`config.mk`:
```
export PLATFORM = asap7
export DESIGN_NAME = cov_watchdog
export DESIGN_NICKNAME = d
export VERILOG_FILES = /design/src/rtl/cov_watchdog.sv
export SDC_FILE = /design/constraint.sdc
export NUM_CORES = 1
export LEC_CHECK = 0
export BUFFER_PORTS_ARGS = -buffer_cell BUFx4_ASAP7_75t_R
export CORE_MARGIN = 1
export CORE_UTILIZATION = 25
export CORNER = BC
export DETAILED_ROUTE_END_ITERATION = 10
export PLACE_DENSITY = 0.51
export SETUP_SLACK_MARGIN = 20.0
export SYNTH_ARGS = -nofsm -noshare
export SYNTH_HDL_FRONTEND = slang
export SYNTH_SLANG_ARGS = --single-unit
```
`constraint.sdc`:
```
# times in ps, capacitances in fF
create_clock -name clock -period 380 [get_ports clock]
set_input_delay 19 -clock clock [delete_from_list [all_inputs] [get_ports clock]]
set_output_delay 19 -clock clock [all_outputs]
set_load 2 [all_outputs]
```
`src/rtl/cov_watchdog.sv`:
```
// Coverage-stall watchdog: tracks best cov_sum and fires a META_CYCLES-long meta_reset after `timeout` stalled cycles.
// All outputs registered (1-cycle latency from sampling edge); no backpressure, cov_sum is sampled every RUN cycle.
module cov_watchdog #(
  parameter int COV_WIDTH     = 32,
  parameter int TIMEOUT_WIDTH = 24,
  parameter int META_CYCLES   = 16,
  parameter int ROUND_WIDTH   = 16,
  parameter bit GLOBAL_BEST   = 1'b1
) (
  input  logic                     clock,
  input  logic                     reset,
  input  logic                     enable,
  input  logic [TIMEOUT_WIDTH-1:0] timeout,
  input  logic [COV_WIDTH-1:0]     cov_sum,
  output logic                     meta_reset,
  output logic                     new_cov,
  output logic [COV_WIDTH-1:0]     best_cov,
  output logic [TIMEOUT_WIDTH-1:0] stall_cnt,
  output logic [ROUND_WIDTH-1:0]   round_cnt,
  output logic                     busy
);

  typedef enum logic [1:0] {IDLE = 2'd0, RUN = 2'd1, META = 2'd2} state_t;

  localparam int MW = (META_CYCLES > 1) ? $clog2(META_CYCLES) : 1;
  localparam logic [MW-1:0] META_LAST = MW'(META_CYCLES - 1);

  state_t                   state_q, state_d;
  logic [MW-1:0]            meta_cnt_q, meta_cnt_d;
  logic [COV_WIDTH-1:0]     best_q, best_d;
  logic [TIMEOUT_WIDTH-1:0] stall_q, stall_d;
  logic [ROUND_WIDTH-1:0]   round_q, round_d;
  logic                     meta_q, meta_d;
  logic                     new_cov_q, new_cov_d;
  logic                     busy_q, busy_d;

  logic progress;
  logic timeout_due;
  logic meta_last;

  assign progress = cov_sum > best_q;
  // Compare one bit wider so stall_q+1 cannot wrap; timeout is used live, so lowering it fires at once.
  assign timeout_due = (timeout != '0) &&
                       (((TIMEOUT_WIDTH+1)'(stall_q) + (TIMEOUT_WIDTH+1)'(1)) >= (TIMEOUT_WIDTH+1)'(timeout));
  assign meta_last = (meta_cnt_q == META_LAST);

  always_ff @(posedge clock or posedge reset) begin
    if (reset) begin
      state_q <= IDLE;
    end else begin
      state_q <= state_d;
    end
  end

  always_comb begin
    state_d = state_q;
    case (state_q)
      IDLE: if (enable) state_d = RUN;
      RUN: begin
        if (!enable) state_d = IDLE;
        else if (!progress && timeout_due) state_d = META;
      end
      META: if (meta_last) state_d = enable ? RUN : IDLE;
      default: state_d = IDLE;
    endcase
  end

  always_comb begin
    meta_cnt_d = meta_cnt_q;
    best_d     = best_q;
    stall_d    = stall_q;
    round_d    = round_q;
    meta_d     = meta_q;
    new_cov_d  = 1'b0;
    busy_d     = (state_d != IDLE);
    case (state_q)
      IDLE: stall_d = '0;
      RUN: begin
        if (!enable) begin
          stall_d = '0;
        end else if (progress) begin
          best_d    = cov_sum;
          stall_d   = '0;
          new_cov_d = 1'b1;
        end else if (timeout_due) begin
          meta_d     = 1'b1;
          meta_cnt_d = '0;
          round_d    = (round_q == '1) ? round_q : round_q + ROUND_WIDTH'(1);
          stall_d    = '0;
          if (!GLOBAL_BEST) best_d = '0;
        end else begin
          stall_d = (stall_q == '1) ? stall_q : stall_q + TIMEOUT_WIDTH'(1);
        end
      end
      META: begin
        // The pulse always runs to full length; enable only picks the exit state.
        if (meta_last) meta_d = 1'b0;
        else meta_cnt_d = meta_cnt_q + MW'(1);
      end
      default: ;
    endcase
  end

  always_ff @(posedge clock or posedge reset) begin
    if (reset) begin
      meta_cnt_q <= '0;
      best_q     <= '0;
      stall_q    <= '0;
      round_q    <= '0;
      meta_q     <= 1'b0;
      new_cov_q  <= 1'b0;
      busy_q     <= 1'b0;
    end else begin
      meta_cnt_q <= meta_cnt_d;
      best_q     <= best_d;
      stall_q    <= stall_d;
      round_q    <= round_d;
      meta_q     <= meta_d;
      new_cov_q  <= new_cov_d;
      busy_q     <= busy_d;
    end
  end

  assign meta_reset = meta_q;
  assign new_cov    = new_cov_q;
  assign best_cov   = best_q;
  assign stall_cnt  = stall_q;
  assign round_cnt  = round_q;
  assign busy       = busy_q;

endmodule

```
==> flow_summary.toml, run 1 <==
[clocking]
cts_buffers = 9
clk_path_buf_depth = 2
worstSkewPairLatency_ps = 51
cts.sink_count = 81
htreeDepth = 3
worst_setup_hold_path_clk_slew_ps = 19
clk_root_buffer_cell = "BUFx4"
tritoncts = "built"

[power]
power.switching_fraction = 0.362
power.leakage_uw = 0.0725
power.total_uw = 1350
total_power_per_unit_cell_area_mw_per_mm2 = 11400
p_sw_uw = 489
power.internal_uw = 863
power_frac_seq = 0.324
ir_worst_vdd_uv = 2670
clock_power_share = 0.160
pwr-share-comb = 0.516

[timing]
finalWorstSetupSlack_ps = 23.4
time_the_final_worst_path_needs_with_i_o_delays_and_setup_ps = 357
finalClockSkew_ps = 4.42
fmax_mhz = 2800
final_hold_viol_count = 0
maxSlewHeadroom = 0.429
setup_tns_ps = 0
transition_at_the_pin_with_the_smallest_max_transition_slack_ps = 183
slew_viol_final = 0
setup-violations-final = 0
final.period_utilization = 0.938
setup_repair_after_global_routing_missed_its_margin = "yes"

[detailed_routing]
initialDrtViolationCount = 149
remaining_drc_errors = 0
detail_route.wirelength.m2_um = 1030
drtPass1Iterations = 4
wl_per_cell_um = 2.24
route.antenna.remaining_nets = 0
drt-vias-per-instance = 7.02
vias = 7851
dr.max_layer_used = "M5"
wl_um = 2500
dr_wl_m4_um = 249
wl_m3_um = 1170

[floorplan]
die_y_um = 21.0
std_cell_rows = 69
io_pins = 134
floorplan.initialDensity = 0.255
die_width_um = 21.0
core_area_um2 = 352
die-area_um2 = 439

[placed_design]
detailed_placer_s_ending_hpwl_um = 1860
dp_cells = 1030
port-buffer-count = 133
pre_cts_ws_ps = 2.25
gp_routability_congestion = 0.569

[logic_synthesis]
total_standard_cell_area_after_synthesis_um2 = 89.8
postSynthRegisterBits = 81
synth.area.top_cells = "DFFASRHQNx1 34%, OA21x2 7.8%, AO21x1 7.5%, INVx1 5.2%, XNOR2x2 4.3%"
netlist_instances = 681
synthDominantAreaCellType = "DFFASRHQNx1"
synthesis.yosys.warnings = 1
ys_types = 44
synth.top_cell.area_share = 0.342
syn_avg_cell_area_um2 = 0.132
ys_async_sr_fraction = 1.00
dominantRegCellSynth = "DFFASRHQNx1"
synth-seq-area-share = 0.342

[layout]
final_core_utilization = 0.336
nNetsFinal = 1036
layout-area-overhead-vs-synth_pct = 31.7
post_route_cells_drive_above_1_share = 0.450
antenna_cells = 0
layoutNonFillerInstCount = 1118
fillCellCount = 1746

[worst_hold_path]
hold_class = "input port to flop"

[run_status]
run_status = "completed"

[grt]
global_route.overflow_total = 0
grt_pass1_vias = 7036
grt_start_max_net_pins = 50
first_pass_grt_wire_length_um = 3780
track_usage = 0.0679

[worst_setup_path]
timing.critical_path.fanout_max = 8
endpoint_kind = "flop"
timing.reg2reg.setup_slack_ps = 23
timing.setup.critical_path_class = "flop to flop"
arrival_ps = 402
critPathLaunchType = "flop"
timing.critical_path.required_ps = 425

[run]
max_cap_violations = 0
[synthesized netlist by cell type, types with 4 or more instances]
master	count
AND2x2	25
AND3x1	20
AND4x1	11
AO21x1	77
AO221x1	15
AO22x1	10
AO32x1	7
AOI211x1	4
AOI21x1	4
AOI22x1	8
BUFx2	18
BUFx3	7
BUFx6f	5
DFFASRHQNx1	81
INVx1	107
MAJx2	6
NAND2x1	12
NOR2x1	18
NOR3x1	4
OA211x2	15
OA21x2	69
OAI21x1	14
OAI22x1	5
OR2x2	18
OR3x1	22
OR4x1	22
OR5x1	9
XNOR2x1	6
XNOR2x2	24
XOR2x2	14
[flip-flops by register name (all words and copies together), names as in the netlist]
register,cells
meta_cnt_q,4
meta_reset,1
new_cov,1
round_cnt,16
stall_cnt,24
state_q,2
best_cov,32
busy,1
[timing repair]
| item | CTS | global route |
|---|---|---|
| pin swaps | 2 | 11 |
| hold buffers | 64 | 0 |
| endpoints found under the hold margin | 32 | 0 |
| cloned | 0 | 2 |
| setup buffers | 6 | 2 |
| gates resized for setup | 0 | 7 |
| setup endpoints to repair | 35 | 20 |
[layer usage]
layer  vias to the layer above  track usage
M7                           -            0
M6                           0            0
M5                           0       0.0167
M4                          66       0.0248
M3                         428        0.130
M2                        4443        0.161
M1                        2914            -
[kinds of logic after synthesis]
logic type,share of synthesized area
and+or+nand+nor,0.190
other,0.000487
buffers and inverters,0.0816
xor gates and xnor gates,0.0795
adders and majority gates,0.00876
DFF,0.342
AOI/OAI and AO/OA,0.297
[per-stage QoR]
stage / hold slack [ps] / instance area (µm²)
final: 3.10 / 118
after global routing: 0.548 / 118
after CTS: 0.295 / 118
after detailed placement: 39.8 / 111
after global placement: 39.0 / 111
after floorplan: 23.9 / 93.3
[final cells by class]
class,instances,area [µm²],share of cell area
Clock buffer,12,1.50,0.0127
Tie cell,81,3.54,0.0299
Clock inverter,2,0.146,0.00123
Inverter,107,4.69,0.0397
Timing Repair Buffer,235,21.8,0.184
Multi-Input combinational cell,462,51.9,0.439
Sequential cell,81,30.7,0.260
Tap cell,138,4.02,0.0340
[layout by cell type, fill, tap and decap left out, types with 18 or more instances in the layout]
cell | synthesis | final
BUFx4 | 0 | 142
OA21x2 | 69 | 69
OR4x1 | 22 | 21
TIEHIx1 | 1 | 81
AND3x1 | 20 | 20
INVx1 | 107 | 106
BUFx3 | 7 | 32
BUFx2 | 18 | 65
XNOR2x2 | 24 | 24
AO21x1 | 77 | 77
AND2x2 | 25 | 25
NOR2x1 | 18 | 18
OR3x1 | 22 | 20
DFFASRHQNx1 | 81 | 81
[worst max-delay path: stages (launching register included)]
cell and delay [ps]:
DFFASRHQNx1 51, OR5x1 41, OR3x2 34, AOI22x1 18, OA211x2 25, AND5x2 31, AND5x2 24, AOI211x1 24
OA221x2 41, BUFx6f 19, AND2x4 17, AO221x1 23
[path summary, 6_finish.rpt]
path                               start             to  depth (start not counted)
min                               enable     state_q[0]                          4
min in group asynchronous          reset   stall_cnt[4]                          2
max                         stall_cnt[4]  stall_cnt[22]                         11
max reg2reg                 stall_cnt[4]  stall_cnt[22]                         11
max in group asynchronous          reset   best_cov[26]                          3
min reg2reg                round_cnt[15]  round_cnt[15]                          1
[power groups by stage]
stage	Sequential, µW	Clock [µW]	Combinational [µW]
final	439	216	698
after global routing	444	231	730
after CTS	439	222	702
after detailed placement	447	0	683
after global placement	446	0	684
after floorplan	441	0	487
(Power assumes the default switching activity.)
==> run 2: changes to the inputs <==
Settings changed: CORE_UTILIZATION 25 to 57, PLACE_DENSITY 0.51 to 0.9.
==> run 2 against run 1 <==
  * Register-to-register slack gained 2 ps
  * Clock power grew 7%
  * Sequential cell count is the same
  * Critical path type unchanged
  * Critical endpoint is now round_cnt[7]
==> flow_summary.toml, run 2 (synthesis gave the netlist of run 1 again) <==
[detailed_routing]
wl_um = 2100
drt-vias-per-instance = 7.29
initialDrtViolationCount = 226
route.antenna.remaining_nets = 0
drtPass1Iterations = 4
vias = 7701
wl_per_cell_um = 1.99
remaining_drc_errors = 0

[timing]
setup_repair_after_global_routing_missed_its_margin = "yes"
setup_tns_ps = 0
maxSlewHeadroom = 0.331
transition_at_the_pin_with_the_smallest_max_transition_slack_ps = 214
setup-violations-final = 0
finalWorstSetupSlack_ps = 25.1
time_the_final_worst_path_needs_with_i_o_delays_and_setup_ps = 355
slew_viol_final = 0
final.period_utilization = 0.934
finalClockSkew_ps = 3.48
fmax_mhz = 2820
final_hold_viol_count = 0

[layout]
nNetsFinal = 1020
fillCellCount = 741
ff_latch_area_um2 = 30.7
layout.cells.most_common = "BUFx4"
layout-area-overhead-vs-synth_pct = 29.1
mostFrequentLayoutCells = "142 x BUFx4, 106 x INVx1, 81 x DFFASRHQNx1, 81 x TIEHIx1, 77 x AO21x1"
multi_input_comb_area_um2 = 51.8
antenna_cells = 0
post_route_cells_drive_above_1_share = 0.439
largest_register_ffs = 32

[grt]
first_pass_grt_wire_length_um = 3310
track_usage = 0.119
grt_pass1_vias = 6981
global_route.overflow_total = 0
grt_start_max_net_pins = 62

[power]
ir_worst_vdd_uv = 3590
power.leakage_uw = 0.0719
total_power_per_unit_cell_area_mw_per_mm2 = 11700

[floorplan]
std_cell_rows = 46
die_width_um = 14.6
die-area_um2 = 212
core_area_um2 = 155
die_y_um = 14.6
floorplan.initialDensity = 0.580
io_pins = 134

[worst_hold_path]
hold_start = "cov_sum[14]"
hold_depth = 3
worst_hold_path.endpoint = "best_cov[14]"
hold_class = "input port to flop"

[placed_design]
gp_routability_congestion = 0.580
port-buffer-count = 133
detailed_placer_s_ending_hpwl_um = 1550
pre_cts_ws_ps = 6.16

[worst_setup_path]
max_stage_delay_ps = 51
crit-reg2reg-capture = "round_cnt[7]"
reg2regPathDepth = 11
worstPathCellList = "OR4x1 > OR3x2 > AOI22x1 > OA211x2 > AND5x2 > AND5x2 > AOI211x1 > OAI21x1 > BUFx6f > AND4x1 > XNOR2x2"
timing.critical_path.required_ps = 415
arrival_ps = 390
critical_path.slowest_cell = "DFFASRHQNx1"
endpoint_kind = "flop"
worstReg2RegStart = "stall_cnt[7]"
timing.critical_path.fanout_max = 17
timing.reg2reg.setup_slack_ps = 25
timing.setup.critical_path_class = "flop to flop"
buffer_and_inverter_count_on_the_worst_path = 1
critPathLaunchType = "flop"
timing.critical_path.mode_cell = "AND5x2"
crit_family = "simple AND/OR/NAND/NOR gates"

[clocking]
cts.sink_count = 81
cts_buffers = 9
clk_root_buffer_cell = "BUFx4"
tritoncts = "built"
worstSkewPairLatency_ps = 49
htreeDepth = 3
worst_setup_hold_path_clk_slew_ps = 19
clk_path_buf_depth = 2

[run_status]
run_status = "completed"

[run]
max_cap_violations = 0
==> run 2: changes by cell type in the layout (fill, tap and decap cells not counted), moves of 2 or more <==
cell / previous run / this run
BUFx2: 65 / 49
BUFx12: 1 / 3
BUFx8: 2 / 0
INVx4: 0 / 2
==> run 2: how the worst max path moves through the flow <==
stage	cells after the start	to	slack, ps	from
6_report	11	round_cnt[7]	25	stall_cnt[7]
5_1_grt	12	stall_cnt[10]	18	stall_cnt[0]
4_1_cts	12	stall_cnt[4]	21	stall_cnt[2]
3_5_place_dp	10	round_cnt[8]	6	stall_cnt[4]
3_3_place_gp	10	round_cnt[7]	11	stall_cnt[4]
2_1_floorplan	11	round_cnt[1]	27	stall_cnt[4]
==> run 2: tightest hold or removal path, cell delays in order <==
cell and delay (ps):
BUFx2 10, BUFx4 18, OA21x2 17
==> run 2: timing repair <==
item / 4_1_cts / 5_1_grt
pin swaps: 2 / 8
resized for setup: 0 / 6
hold endpoints to repair: 32 / 11
setup buffers: 4 / 6
endpoints found under the setup margin: 34 / 19
hold buffers: 38 / 11
cloned: 0 / 0
==> run 2: cell type report <==
| cell class | count | area share |
|---|---|---|
| clock inverters | 3 | 0.00214 |
| tie cells | 81 | 0.0305 |
| well taps | 92 | 0.0231 |
| flip-flops and latches | 81 | 0.265 |
| multi-input cells | 462 | 0.447 |
| repair buffers | 219 | 0.178 |
| clock buffers | 12 | 0.0140 |
| inverters | 107 | 0.0405 |
==> run 2: report_power, final <==
part           internal [µW]  switching [µW]
logic                    394             289
registers                363            77.8
clock network            114             117
==> run 2: through the flow <==
step                area (µm²)  power [µW]  std cells  hold WS [ps]  utilization
floorplan                 93.3         927        761          23.9            -
global placement           109        1110        983          38.6        0.706
detailed placement         109        1110        983          39.3        0.706
CTS                        114        1350       1040        0.0466        0.739
global route               116        1400       1057        0.0618        0.749
finish                     116        1350       1057          2.29        0.749
==> run 2: routing by layer <==
layer | track usage | vias to the layer above | routed length [µm]
M7 | 0 | - | 0
M1 | - | 2884 | -
M3 | 0.241 | 636 | 1040
M5 | 0.0362 | 0 | 72
M2 | 0.276 | 4096 | 705
M6 | 0 | 0 | 0
M4 | 0.0293 | 85 | 283
==> run 3: changes to the inputs <==
Clock period 380 ps to 350 ps, I/O delays scaled along.
==> run 3 against run 2 <==
  * Design area grew 2.0%
  * Highest routed layer unchanged
  * Total power grew 8.6%
  * Global-route usage grew 0.95 points
  * Sequential share of layout area shrank 0.52 points
  * Register-to-register slack lost 22 ps
  * Critical path type unchanged
  * Sequential power grew 8.6%
  * Worst hold slack gained 0.90 ps
  * Via count grew 4.4%
  * Setup slack lost 22 ps
  * Clock skew grew 0.67 ps
==> flow_summary.toml, run 3 (synthesis gave the netlist of run 1 again) <==
[run_status]
run_status = "completed"

[floorplan]
die-area_um2 = 212
die_width_um = 14.6
floorplan.initialDensity = 0.580
core_area_um2 = 155
io_pins = 134
std_cell_rows = 46
die_y_um = 14.6

[power]
ir_worst_vdd_uv = 3760
power.total_uw = 1470
total_power_per_unit_cell_area_mw_per_mm2 = 12400
power.leakage_uw = 0.0749

[worst_hold_path]
hold_class = "input port to flop"
hold_start = "cov_sum[6]"

[timing]
setup-violations-final = 0
maxSlewHeadroom = 0.119
transition_at_the_pin_with_the_smallest_max_transition_slack_ps = 282
finalClockSkew_ps = 4.15
final.period_utilization = 0.991
fmax_mhz = 2880
finalWorstSetupSlack_ps = 3.24
hold-worst-slack_ps = 3.19
final_hold_viol_count = 0
slew_viol_final = 0
setup_tns_ps = 0
setup_repair_after_global_routing_missed_its_margin = "yes"
time_the_final_worst_path_needs_with_i_o_delays_and_setup_ps = 347

[layout]
fillCellCount = 696
largest_register_ffs = 32
antenna_cells = 0
layout.cells.most_common = "BUFx4"
final_core_utilization = 0.764
nNetsFinal = 1047
post_route_cells_drive_above_1_share = 0.456
layout-area-overhead-vs-synth_pct = 31.7
mostFrequentLayoutCells = "142 x BUFx4, 106 x INVx1, 81 x DFFASRHQNx1, 81 x TIEHIx1, 76 x AO21x1"

[detailed_routing]
route.antenna.remaining_nets = 0
wl_um = 2290
wl_m3_um = 1140
drt-vias-per-instance = 7.41
drtPass1Iterations = 4
wl_per_cell_um = 2.11
dr_wl_m4_um = 317
remaining_drc_errors = 0
initialDrtViolationCount = 240
vias = 8038
detail_route.wirelength.m2_um = 740

[grt]
grt_start_max_net_pins = 82
first_pass_grt_wire_length_um = 3540
grt_pass1_vias = 7315
track_usage = 0.129
global_route.overflow_total = 0

[worst_setup_path]
critPathLaunch = "stall_cnt[5]"
worstReg2RegStart = "stall_cnt[5]"
timing.critical_path.fanout_max = 10
timing.critical_path.required_ps = 395
timing.setup.critical_path_class = "flop to flop"
endpoint_kind = "flop"
arrival_ps = 392
critPathLaunchType = "flop"

[clocking]
htreeDepth = 3
cts_buffers = 9
clk_path_buf_depth = 2
worst_setup_hold_path_clk_slew_ps = 19
tritoncts = "built"
clk_root_buffer_cell = "BUFx4"
worstSkewPairLatency_ps = 50
cts.sink_count = 81

[run]
max_cap_violations = 0

[placed_design]
pre_cts_ws_ps = 1.82
detailed_placer_s_ending_hpwl_um = 1610
port-buffer-count = 133
gp_routability_congestion = 0.602
-- run 3: path summary, 6_finish.rpt --
check | to | slack [ps] | cells after the start
worst min register to register | round_cnt[15] | 40 | 1
worst max register to register | stall_cnt[16] | 3 | 11
max in group asynchronous | stall_cnt[11] | 260 | 2
worst max-delay path | stall_cnt[16] | 3 | 11
worst min-delay path | best_cov[6] | 3 | 3
min in group asynchronous | best_cov[4] | 28 | 2
-- run 3: final cells by class --
cell class                 count  area, µm²  share of cell area
multi-input combinational    462       51.8               0.438
sequential                    81       30.7               0.260
timing repair buffer         246       23.2               0.196
inverter                     107       4.69              0.0397
tie                           81       3.54              0.0299
tap                           92       2.68              0.0227
clock buffer                  11       1.22              0.0104
clock inverter                 5      0.437             0.00370
-- run 3: worst max-delay path, stage by stage (launching register included) --
cell and delay (ps):
DFFASRHQNx1 54, OR5x1 40, OR3x2 34, AOI22x1 15, OA211x2 22, AND5x2 30
AND5x2 26, AOI211x1 24, OA221x2 43, BUFx6f 21, OA21x2 14, OA21x2 16
-- run 3: metrics by stage --
stage / std cells / area [µm²]
2_1_floorplan: 761 / 93.4
3_3_place_gp: 990 / 110
3_5_place_dp: 990 / 110
4_1_cts: 1071 / 117
5_1_grt: 1085 / 118
6_report: 1085 / 118
-- run 3: power breakdown --
group	total (µW)	switching (µW)	internal, µW
clock	228	134	93.8
sequential	479	84.8	394
combinational	763	325	438
total	1470	544	926
-- run 3: what timing repair did --
action	4_1_cts	5_1_grt
resized for setup	6	8
gates cloned	0	3
pin swaps	5	7
hold endpoints to repair	32	5
setup endpoints to repair	46	46
hold buffers	58	4
setup buffers	7	7
-- run 3: routing by layer --
metal | global-route usage | share of wire | vias to the layer above
M7 | 0 | 0 | -
M6 | 0 | 0 | 0
M5 | 0.0456 | 0.043 | 0
M4 | 0.0315 | 0.14 | 107
M3 | 0.256 | 0.50 | 741
M2 | 0.297 | 0.32 | 4248
M1 | - | - | 2942
